==> src/rtl/img_stream_tx.sv <==
// Image stream transmitter: buffers one frame, then streams it byte-by-byte with pause gaps and looping.
// Byte 0 is valid two edges after start is sampled; pause inserts one invalid cycle per sampled edge.
module img_stream_tx #(
  parameter int Img_Dim = 4,
  parameter int Img_Ch  = 3,
  parameter int Data_W  = 8,
  localparam int N      = Img_Dim * Img_Dim * Img_Ch,
  localparam int AW     = $clog2(N)
) (
  input  logic              clk,
  input  logic              rst,
  input  logic              wr_en,
  input  logic [AW-1:0]     wr_addr,
  input  logic [Data_W-1:0] wr_data,
  input  logic              start,
  input  logic              pause,
  input  logic              loop,
  output logic [Data_W-1:0] out_img_stream,
  output logic              out_valid,
  output logic              busy,
  output logic              done,
  output logic [7:0]        frame_cnt
);

  localparam logic [AW-1:0] LAST  = AW'(N - 1);
  localparam logic [AW:0]   N_EXT = (AW + 1)'(N);

  typedef enum logic [1:0] {IDLE, STREAM, DONE} state_t;

  state_t              state_q;
  logic [AW-1:0]       ptr_q;
  logic [Data_W-1:0]   dat_q;
  logic                vld_q;
  logic                busy_q;
  logic                done_q;
  logic [7:0]          frame_cnt_q;
  logic [Data_W-1:0]   mem [N];

  // Buffer has no reset so a loaded image survives a reset pulse.
  always_ff @(posedge clk) begin
    if (wr_en && !busy_q && ({1'b0, wr_addr} < N_EXT)) begin
      mem[wr_addr] <= wr_data;
    end
  end

  always_ff @(posedge clk or negedge rst) begin
    if (!rst) begin
      state_q     <= IDLE;
      ptr_q       <= '0;
      dat_q       <= '0;
      vld_q       <= 1'b0;
      busy_q      <= 1'b0;
      done_q      <= 1'b0;
      frame_cnt_q <= '0;
    end else begin
      done_q <= 1'b0;
      case (state_q)
        IDLE: begin
          vld_q <= 1'b0;
          ptr_q <= '0;
          if (start) begin
            state_q <= STREAM;
            busy_q  <= 1'b1;
          end else begin
            busy_q  <= 1'b0;
          end
        end
        STREAM: begin
          busy_q <= 1'b1;
          if (pause) begin
            vld_q <= 1'b0;
          end else begin
            dat_q <= mem[ptr_q];
            vld_q <= 1'b1;
            if (ptr_q == LAST) begin
              frame_cnt_q <= frame_cnt_q + 8'd1;
              ptr_q       <= '0;
              if (!loop) state_q <= DONE;
            end else begin
              ptr_q <= ptr_q + AW'(1);
            end
          end
        end
        DONE: begin
          // busy stays up through the done pulse and drops on the following edge.
          vld_q   <= 1'b0;
          done_q  <= 1'b1;
          busy_q  <= 1'b1;
          state_q <= IDLE;
        end
        default: begin
          state_q <= IDLE;
          vld_q   <= 1'b0;
          busy_q  <= 1'b0;
        end
      endcase
    end
  end

  assign out_img_stream = dat_q;
  assign out_valid      = vld_q;
  assign busy           = busy_q;
  assign done           = done_q;
  assign frame_cnt      = frame_cnt_q;

endmodule

==> config.mk <==
export PLATFORM = ihp-sg13g2
export DESIGN_NAME = img_stream_tx
export DESIGN_NICKNAME = d
export VERILOG_FILES = /design/src/rtl/img_stream_tx.sv
export SDC_FILE = /design/constraint.sdc
export NUM_CORES = 1
export LEC_CHECK = 0
export BUFFER_PORTS_ARGS = -buffer_cell sg13g2_buf_2
export CORE_UTILIZATION = 29
export DETAILED_ROUTE_END_ITERATION = 16
export PLACE_DENSITY = 0.52
export SETUP_SLACK_MARGIN = 0.05
export SYNTH_ARGS = -nofsm -noshare
export SYNTH_HDL_FRONTEND = slang
export SYNTH_SLANG_ARGS = --single-unit
export TNS_END_PERCENT = 1
==> constraint.sdc <==
create_clock -name clk -period 2.5 [get_ports clk]
set_input_delay 0.5 -clock clk [delete_from_list [all_inputs] [get_ports clk]]
set_output_delay 0.5 -clock clk [all_outputs]
set_load 0.02 [all_outputs]
==> results.md, run 1 <==
* Metal4 Routed Length at 943 um
* Initial core utilization at 0.294
* Number of top-level pins at 39
* Die ar. at 150000 um2
* Detailed-route via count at 11.4k
* Placed cell areas at 38200 um2
* Row cnt at 92
* Wire length on Metal3 at 36400 um
* Worst path most repeated cell: buf_2
* First-pass GRT wire length at 105000 um
* Critical hold path startpoint: frame_cnt[7]
* Worst slew margin at 0.812
* Core Area at 122000 um2
* Clk buf depth at 3
* Worst-path clk slew at 0.03 ns
* Total track usage at 0.0631
* Post-Syn Instances at 1390
* Yosys Warn Count at 1
* Max-slew violation count at 0
* RSZ-0062 raised after global routing: no
* Yosys cell types at 38
* Crit-path max FO at 7
* Worst hold path stage count at 1
* TritonRoute pass-1 iters at 5
* Min cycle time layout at 1.88 ns
* Worst Setup Start Kind: flop
* Max-fanout violation count at 0
* Placed insts at 1794
* CTS tree: built
* Crit path required time at 2.66 ns
* Dpl ws at 0.461 ns
* Util after Layout at 0.337
* Hold Path Sink: frame_cnt[7]
* GP Congestion at 0.491
* Mean Syn Cell Area at 25.9 um2
* Die Width at 387 um
* Worst Skew at 0.00755 ns
* Vias in the first global route at 12.6k
* Vias per cell at 6.14
* Drt wl/cell at 39.2 um
* DR iter-0 viols at 428
* CTS buffer count at 61
* Slowest stage delay, CP at 0.37 ns
* Buf/Inv on CP at 4
* Crit path capture type: flop
* DP HPWL at 55200 um
* WP data arrival at 2.04 ns
* Root Driver: buf_16
* GR Overflow Total at 0
* Hold buffer count at cts at 0
* Area Growth Syn to Fin at 14.4%
* Yosys reg bits at 411
* Share of layout cells above drive strength 1 at 0.0946
* Crit Path Class: flop to flop
* Slowest cell on crit path: dfrbpq_1
* Pleak at 5320 nW
* Setup WS post-layout at 0.619 ns
* Final total power at 17.0 mW
* Antenna violations before repair at 0
* Post-synthesis sequential area ratio at 0.559
* Largest net degree at the start of global routing at 9
* Worst slew pin tran at 0.470 ns
* Worst Hold Slack at 0.282 ns
* CTS H-tree depth at 3
* Postcts setup bufs at 0
* Sink Count at 411
* Period utilisation layout at 0.752
* # Taps at 0
* Antenna Nets Post-Route at 0
* Later-pin clock latency in the skew report at 0.29 ns
* Setup Viol. Count Final at 0
* Worst R2R Path Depth at 9
* R2R setup slack at 0.62 ns
* Hold crit path type: flop to flop
* Crit path cell chain: buf_2 -> buf_2 -> buf_2 -> buf_2 -> mux4_1 -> nand3_1 -> nand4_1 -> nor2_1 -> a22oi_1
* Port Buffers at 38
* Worst r2r dst: out_img_stream[7]
* WL Metal2 at 35500 um
* Largest delay share family, worst path: buffers and inverters
* Nets at 1877
* Overall die height at 387 um
* F_max at 0.532 GHz
* Peak VDD IR at 9260 uV
* Status: completed
* Final hold violation count at 0
* Worst reg2reg startpoint: ptr_q[1]
* Layout Cells excl Fill at 1860
* CTS resizes at 0
* Antenna cells at 0
* MaxCap Viol Count at 0
* Post-route cell area at 41200 um2
* Ys flop type: dfrbpq_1
* Drt total wl at 72900 um
* DRC viols at 0
* Cell area after synthesis at 36000 um2
* Pwr dens at 412 nW/um2
* Setup TNS Final at 0 ns
## layout by cell type, fill, tap and decap left out, types with 25 or more instances in the layout
cell type / n
nand3_1: 46
mux2_1: 406
mux4_1: 88
nor2_1: 29
nor2_2: 25
buf_16: 67
dfrbpq_1: 411
buf_2: 53
buf_1: 126
nand2_1: 31
tiehi: 384
## where the power goes
part	total, mW	internal [mW]	switching (mW)
Sequential	9.12	9.03	0.0961
Clock	5.84	3.83	2.00
Combinational	2.03	1.04	0.999
Total	17.0	13.9	3.10
## worst register-to-register path, stage delays in order, from the launching register on
cell	delay, ns
dfrbpq_1	0.37
buf_2	0.19
buf_2	0.17
buf_2	0.20
buf_2	0.17
mux4_1	0.21
nand3_1	0.07
nand4_1	0.19
nor2_1	0.12
a22oi_1	0.06
## Yosys cell counts, types with 3 or more instances
master | n | share of area
a21oi_1 | 18 | 0.0045
a221oi_1 | 4 | 0.0016
a22oi_1 | 15 | 0.0045
and2_1 | 13 | 0.0033
and3_1 | 3 | 0.0011
and4_1 | 3 | 0.0012
buf_1 | 63 | 0.013
buf_2 | 20 | 0.0050
buf_4 | 50 | 0.020
buf_8 | 33 | 0.022
dfrbpq_1 | 411 | 0.56
inv_1 | 20 | 0.0030
mux2_1 | 406 | 0.20
mux4_1 | 88 | 0.093
nand2_1 | 31 | 0.0062
nand2_2 | 10 | 0.0030
nand2b_1 | 20 | 0.0050
nand3_1 | 46 | 0.012
nand4_1 | 12 | 0.0036
nor2_1 | 29 | 0.0058
nor2_2 | 25 | 0.0076
nor2b_1 | 12 | 0.0030
nor2b_2 | 6 | 0.0021
nor3_1 | 6 | 0.0015
nor4_1 | 10 | 0.0030
o21ai_1 | 15 | 0.0038
xnor2_1 | 6 | 0.0024
## cell families after synthesis
logic type / Yosys count / share of synthesized area
XOR/XNOR: 8 / 0.00322
AND/OR/NAND/NOR: 234 / 0.0611
other: 1 / 0.000201
AO/OA/AOI/OAI: 53 / 0.0148
flip-flops: 411 / 0.559
buffers and inverters: 189 / 0.0642
multiplexers: 494 / 0.298
## state kept, by name (all words and copies together) (netlist names)
| name | cells |
|---|---|
| busy | 1 |
| done | 1 |
| frame_cnt | 8 |
| mem | 384 |
| out_img_stream | 8 |
| out_valid | 1 |
| ptr_q | 6 |
| state_q | 2 |
## area by class of cell
type,count,area (um2)
clock buffers,66,2990
fillers,7566,81100
inverters,22,123
multi-input cells,789,13600
flip-flops and latches,411,20100
tie cells,384,2790
repair buffers,188,1600
## worst max path at each step
stage | from | to | slack, ns | cells after the start
3_5_place_dp | wr_addr[4] | mem[9][3] | 0.46 | 6
5_1_grt | ptr_q[1] | out_img_stream[7] | 0.44 | 9
4_1_cts | ptr_q[0] | out_img_stream[4] | 0.58 | 8
2_1_floorplan | wr_addr[5] | mem[22][7] | 0.98 | 9
6_report | ptr_q[1] | out_img_stream[7] | 0.62 | 9
3_3_place_gp | wr_addr[4] | mem[9][1] | 0.48 | 6
## layer usage
| metal | global-route usage | up-vias | part of all wire |
|---|---|---|---|
| Metal4 | 0 | 6 | 0.013 |
| Metal2 | 0.139 | 5319 | 0.49 |
| Metal1 | - | 5957 | - |
| Metal5 | 0 | - | 0.00067 |
| Metal3 | 0.115 | 134 | 0.50 |
(Power assumes the default switching activity.)
==> inputs of run 2 (changes only) <==
==> constraint.sdc (replaced) <==
create_clock -name clk -period 1.9 [get_ports clk]
set_input_delay 0.38 -clock clk [delete_from_list [all_inputs] [get_ports clk]]
set_output_delay 0.38 -clock clk [all_outputs]
set_load 0.02 [all_outputs]
==> results.md, run 2 (synthesis results as in run 1) <==
* Worst hold path stage count at 2 (+1)
* CTS tree: built
* Setup Viol. Count Final at 0 (unchanged)
* Antenna cells at 0 (unchanged)
* CTS buffer count at 61 (unchanged)
* Setup TNS Final at 0 ns (unchanged)
* Wire length on Metal3 at 37000 um (+1.5%)
* Pwr dens at 542 nW/um2 (+31%)
* Crit path cell chain: buf_8 -> buf_4 -> buf_1 -> and2_1 -> and3_2 -> nand4_1 -> nor3_2 -> xor2_1
* Hold crit path type: input pin to flop
* Antenna Nets Post-Route at 0 (unchanged)
* Port Buffers at 38 (unchanged)
* Hold buffer count at cts at 0 (unchanged)
* DP HPWL at 56200 um (+1.8%)
* Worst R2R Path Depth at 8 (-1)
* Max-slew violation count at 0 (unchanged)
* Hold Path Sink: state_q[1]
* Share of layout cells above drive strength 1 at 0.115 (+0.0199)
* Worst Skew at 0.00820 ns (+0.000650 ns)
* Worst reg2reg startpoint: ptr_q[0]
* Vias in the first global route at 13.0k (+3.2%)
* Total track usage at 0.0644 (+0.00132)
* Final hold violation count at 0 (unchanged)
* Fillers at 7578 (+0.16%)
* # Taps at 0 (unchanged)
* Critical hold path startpoint: loop
* CTS H-tree depth at 3 (unchanged)
* Antenna violations before repair at 1 (+1)
* Period utilisation layout at 0.869 (+0.117)
* Storage element area at 20100 um2 (unchanged)
* GR Overflow Total at 0 (unchanged)
* Crit path required time at 2.07 ns (-0.59 ns)
* Slowest stage delay, CP at 0.25 ns (-0.12 ns)
* RSZ-0062 raised after global routing: no
* CP startpoint: ptr_q[0]
* WL Metal2 at 36200 um (+1.9%)
* Root Driver: buf_16
* Drt total wl at 74000 um (+1.5%)
* Worst slew pin tran at 0.351 ns (-0.119 ns)
* Largest net degree at the start of global routing at 9 (unchanged)
* Nets at 1911 (+1.8%)
* Drt wl/cell at 39.1 um (-0.32%)
* Reg with most FFs: mem
* Peak VDD IR at 12800 uV (+38%)
* Overall die height at 387 um (unchanged)
* Status: completed
* Die Width at 387 um (unchanged)
* Util after Layout at 0.340 (+0.00274)
* Pleak at 5300 nW (-0.38%)
* Clk buf depth at 3 (unchanged)
* First-pass GRT wire length at 107000 um (+2.0%)
* Sink Count at 411 (unchanged)
* Row cnt at 92 (unchanged)
* Later-pin clock latency in the skew report at 0.30 ns (about the same)
* Detailed-route via count at 11.6k (+1.6%)
* R2R setup slack at 0.25 ns (-0.37 ns)
* Dpl ws at 0.109 ns (-0.352 ns)
* F_max at 0.606 GHz (+14%)
* Max reg flops at 384 (unchanged)
* Worst r2r dst: frame_cnt[7]
* Initial core utilization at 0.294 (unchanged)
* TritonRoute pass-1 iters at 4 (-1)
* GP Congestion at 0.481 (-2.0%)
* Min cycle time layout at 1.65 ns (-0.229 ns)
* Crit path capture type: flop
* Worst Setup Start Kind: flop
* Metal4 Routed Length at 851 um (-9.8%)
* Area Growth Syn to Fin at 15.3%
* Multi-input logic area at 13600 um2 (unchanged)
* Final total power at 22.5 mW (+32%)
* Crit Path Class: flop to flop
* Worst slew margin at 0.860 (+0.0474)
* Slowest cell on crit path: nand4_1
* Worst-path clk slew at 0.03 ns (about the same)
* Number of top-level pins at 39 (unchanged)
* Most frequent cells in the layout: dfrbpq_1, mux2_1, tiehi
* WP data arrival at 1.82 ns (-0.22 ns)
* Max-fanout violation count at 0 (unchanged)
* Crit-path max FO at 8 (+1)
* Vias per cell at 6.12 (-0.23%)
* Die ar. at 150000 um2 (unchanged)
* MaxCap Viol Count at 0 (unchanged)
* Core Area at 122000 um2 (unchanged)
* Setup WS post-layout at 0.249 ns (-0.371 ns)
* Most common cell after layout, fill and taps aside: dfrbpq_1
* DR iter-0 viols at 546 (+28%)
* DRC viols at 0 (unchanged)
==> run 2: cell types whose count changed in the layout (fill, tap and decap cells not counted), sizes merged <==
| cell | before | now |
|---|---|---|
| buf | 254 | 288 |
==> run 2: routing by layer <==
| metal | GRT usage | share of wire | up-vias |
|---|---|---|---|
| Metal1 | - | - | 6023 |
| Metal2 | 0.142 | 0.49 | 5433 |
| Metal3 | 0.117 | 0.50 | 140 |
| Metal4 | 0.0000836 | 0.012 | 2 |
| Metal5 | 0 | 0.00018 | - |
==> run 2: metrics by stage <==
stage | hold WS (ns) | area (um2) | cells
global route | 0.169 | 41500 | 1894
finish | 0.231 | 41500 | 1894
floorplan | 0.297 | 38800 | 1773
global placement | 0.266 | 38600 | 1828
CTS | 0.159 | 41500 | 1894
detailed placement | 0.281 | 38600 | 1828
==> run 2: worst max-delay path by stage <==
stage	end	slack, ns	cells past startpoint
2_1_floorplan	mem[22][7]	0.50	9
3_3_place_gp	mem[31][0]	0.1	6
3_5_place_dp	mem[22][4]	0.11	6
4_1_cts	out_img_stream[1]	0.12	7
5_1_grt	out_img_stream[1]	0.12	8
6_report	frame_cnt[7]	0.25	8
==> run 2: cell type report <==
| cell class | instances | area share |
|---|---|---|
| inverter | 22 | 0.00297 |
| sequential | 411 | 0.485 |
| clock buffer | 66 | 0.0721 |
| timing repair buffer | 222 | 0.0466 |
| multi-input combinational | 789 | 0.327 |
| tie | 384 | 0.0671 |
==> run 2: what timing repair did <==
item / CTS / global route
resized for setup: 0 / 1
endpoints found under the setup margin: 0 / 1
setup buffers: 0 / 0
==> run 2: report_power, final <==
part           switching [mW]  internal [mW]
sequential              0.117           11.9
combinational            1.39           1.45
clock                    2.64           5.04
==> run 2: critical path: cells and delay by family, from the launching register on <==
| kind | cells | cell delay (ns) |
|---|---|---|
| flip-flops | 1 | 0.23 |
| AND/OR/NAND/NOR | 4 | 0.72 |
| XOR/XNOR | 1 | 0.12 |
| buffers and inverters | 3 | 0.44 |
==> inputs of run 3 (changes only) <==
--- a/config.mk
+++ b/config.mk
@@ -7,9 +7,11 @@
 export LEC_CHECK = 0
 export BUFFER_PORTS_ARGS = -buffer_cell sg13g2_buf_2
 export CORE_UTILIZATION = 29
+export CTS_BUF_LIST = sg13g2_buf_2 sg13g2_buf_4 sg13g2_buf_8
 export DETAILED_ROUTE_END_ITERATION = 16
 export PLACE_DENSITY = 0.52
 export SETUP_SLACK_MARGIN = 0.05
+export SLEW_MARGIN = 20
 export SYNTH_ARGS = -nofsm -noshare
 export SYNTH_HDL_FRONTEND = slang
 export SYNTH_SLANG_ARGS = --single-unit
==> results.md, run 3 (synthesis results as in run 1) <==
* Status: completed
* Pleak at 5340 nW (+0.80%)
* Root Driver: buf_8
* Worst hold path stage count at 2 (unchanged)
* Setup Viol. Count Final at 0 (unchanged)
* Reg with most FFs: mem
* Share of layout cells above drive strength 1 at 0.114 (-0.000121)
* Worst-path clk slew at 0.03 ns (about the same)
* MaxCap Viol Count at 0 (unchanged)
* Clk buf depth at 3 (unchanged)
* Worst slew pin tran at 0.367 ns (+0.0160 ns)
* Antenna cells at 0 (unchanged)
* Peak VDD IR at 10000 uV (-21%)
* Crit path capture type: flop
* WP data arrival at 1.88 ns (+0.06 ns)
* Worst Hold Slack at 0.188 ns (-0.0433 ns)
* CTS H-tree depth at 3 (unchanged)
* Period utilisation layout at 0.872 (+0.00298)
* Area Growth Syn to Fin at 11.4%
* Crit path required time at 2.12 ns (+0.05 ns)
* Detailed-route via count at 11.6k (-0.31%)
* Total track usage at 0.0644 (about the same)
* Row cnt at 92 (unchanged)
* Later-pin clock latency in the skew report at 0.34 ns (+0.04 ns)
* Multi-input logic area at 13600 um2 (unchanged)
* Post-route cell area at 40100 um2 (-3.4%)
* Layout Cells excl Fill at 1896 (+0.11%)
* Overall die height at 387 um (unchanged)
* Setup TNS Final at 0 ns (unchanged)
* Number of top-level pins at 39 (unchanged)
* Drt wl/cell at 39.0 um (about the same)
* # Taps at 0 (unchanged)
* GP Congestion at 0.481 (unchanged)
* Die ar. at 150000 um2 (unchanged)
* Die Width at 387 um (unchanged)
* TritonRoute pass-1 iters at 5 (+1)
* Pwr dens at 488 nW/um2 (-10%)
* Hold crit path type: input pin to flop
* DR iter-0 viols at 569 (+4.2%)
* Antenna violations before repair at 1 (unchanged)
* Initial core utilization at 0.294 (unchanged)
* Max reg flops at 384 (unchanged)
* DP HPWL at 56200 um (unchanged)
* GR Overflow Total at 0 (unchanged)
* F_max at 0.604 GHz (-0.34%)
* Final hold violation count at 0 (unchanged)
* Crit-path max FO at 8 (unchanged)
* Vias in the first global route at 13.0k (+0.10%)
* Placed cell areas at 38600 um2 (unchanged)
* CTS tree: built
* Drt total wl at 74000 um (about the same)
* First-pass GRT wire length at 107000 um (about the same)
* Worst Skew at 0.0103 ns (+0.00206 ns)
* Worst Setup Start Kind: flop
* Vias per cell at 6.10 (-0.42%)
* DRC viols at 0 (unchanged)
* Placed insts at 1828 (unchanged)
* Max-fanout violation count at 0 (unchanged)
* Nets at 1911 (unchanged)
* Most common cell after layout, fill and taps aside: dfrbpq_1
* Fillers at 7692 (+1.5%)
* Sink Count at 411 (unchanged)
* Postcts setup bufs at 0 (unchanged)
* Storage element area at 20100 um2 (unchanged)
* Crit Path Class: flop to flop
* RSZ-0062 raised after global routing: no
* Core Area at 122000 um2 (unchanged)
* Util after Layout at 0.328 (-0.0117)
* Worst slew margin at 0.854 (-0.00636)
* Max-slew violation count at 0 (unchanged)
* Min cycle time layout at 1.66 ns (+0.00567 ns)
* CTS buffer count at 61 (unchanged)
* Largest net degree at the start of global routing at 9 (unchanged)
* Most frequent cells in the layout: dfrbpq_1, mux2_1, tiehi
* Worst R2R Path Depth at 7 (-1)
* Port Buffers at 38 (unchanged)
* Antenna Nets Post-Route at 0 (unchanged)
-- run 3: cell types whose count changed in the layout (fill, tap and decap cells not counted), sizes merged --
cell	previous run	this run
inv	22	24
-- run 3: final cells by class --
class	instances	share of cell area
inverter	22	0.00308
multi-input combinational	789	0.338
timing repair buffer	222	0.0483
sequential	411	0.502
tie	384	0.0695
clock inverter	2	0.000271
clock buffer	66	0.0388
-- run 3: worst paths after layout --
path | to | slack (ns) | from
worst max-delay path | out_img_stream[1] | 0.24 | ptr_q[1]
worst min-delay path | state_q[1] | 0.19 | loop
worst max register to register | out_img_stream[1] | 0.24 | ptr_q[1]
worst min register to register | frame_cnt[7] | 0.28 | frame_cnt[7]
max in group asynchronous | busy | 1.17 | rst
min in group asynchronous | out_valid | 0.25 | rst
-- run 3: layer usage --
| metal | up-vias | global-route usage | wire, um |
|---|---|---|---|
| Metal1 | 6029 | - | - |
| Metal2 | 5378 | 0.142 | 36100 |
| Metal3 | 142 | 0.116 | 36600 |
| Metal4 | 13 | 0.000724 | 1110 |
| Metal5 | - | 0.000274 | 204 |
-- run 3: metrics by stage --
step	worst slack, ns	total power, mW
after floorplan	0.500	14.3
after global placement	0.0967	14.9
after detailed placement	0.109	14.9
after CTS	0.112	19.7
after global routing	0.114	20.2
final	0.243	19.6
-- run 3: power breakdown --
group	switching (mW)	internal (mW)
Clock	2.22	2.56
Combinational	1.38	1.45
Sequential	0.115	11.8
-- run 3: worst max-delay path: stages (launching register included) --
cell and delay, ns:
dfrbpq_1 0.36, buf_2 0.26, mux4_1 0.18, mux2_1 0.19, nor4_1 0.22, nor4_1 0.12
buf_2 0.11, a21o_1 0.10
-- run 3: repair_timing --
item,4_1_cts,5_1_grt
resized for setup,0,1
hold buffers,0,0
setup endpoints to repair,0,1
hold endpoints to repair,0,0
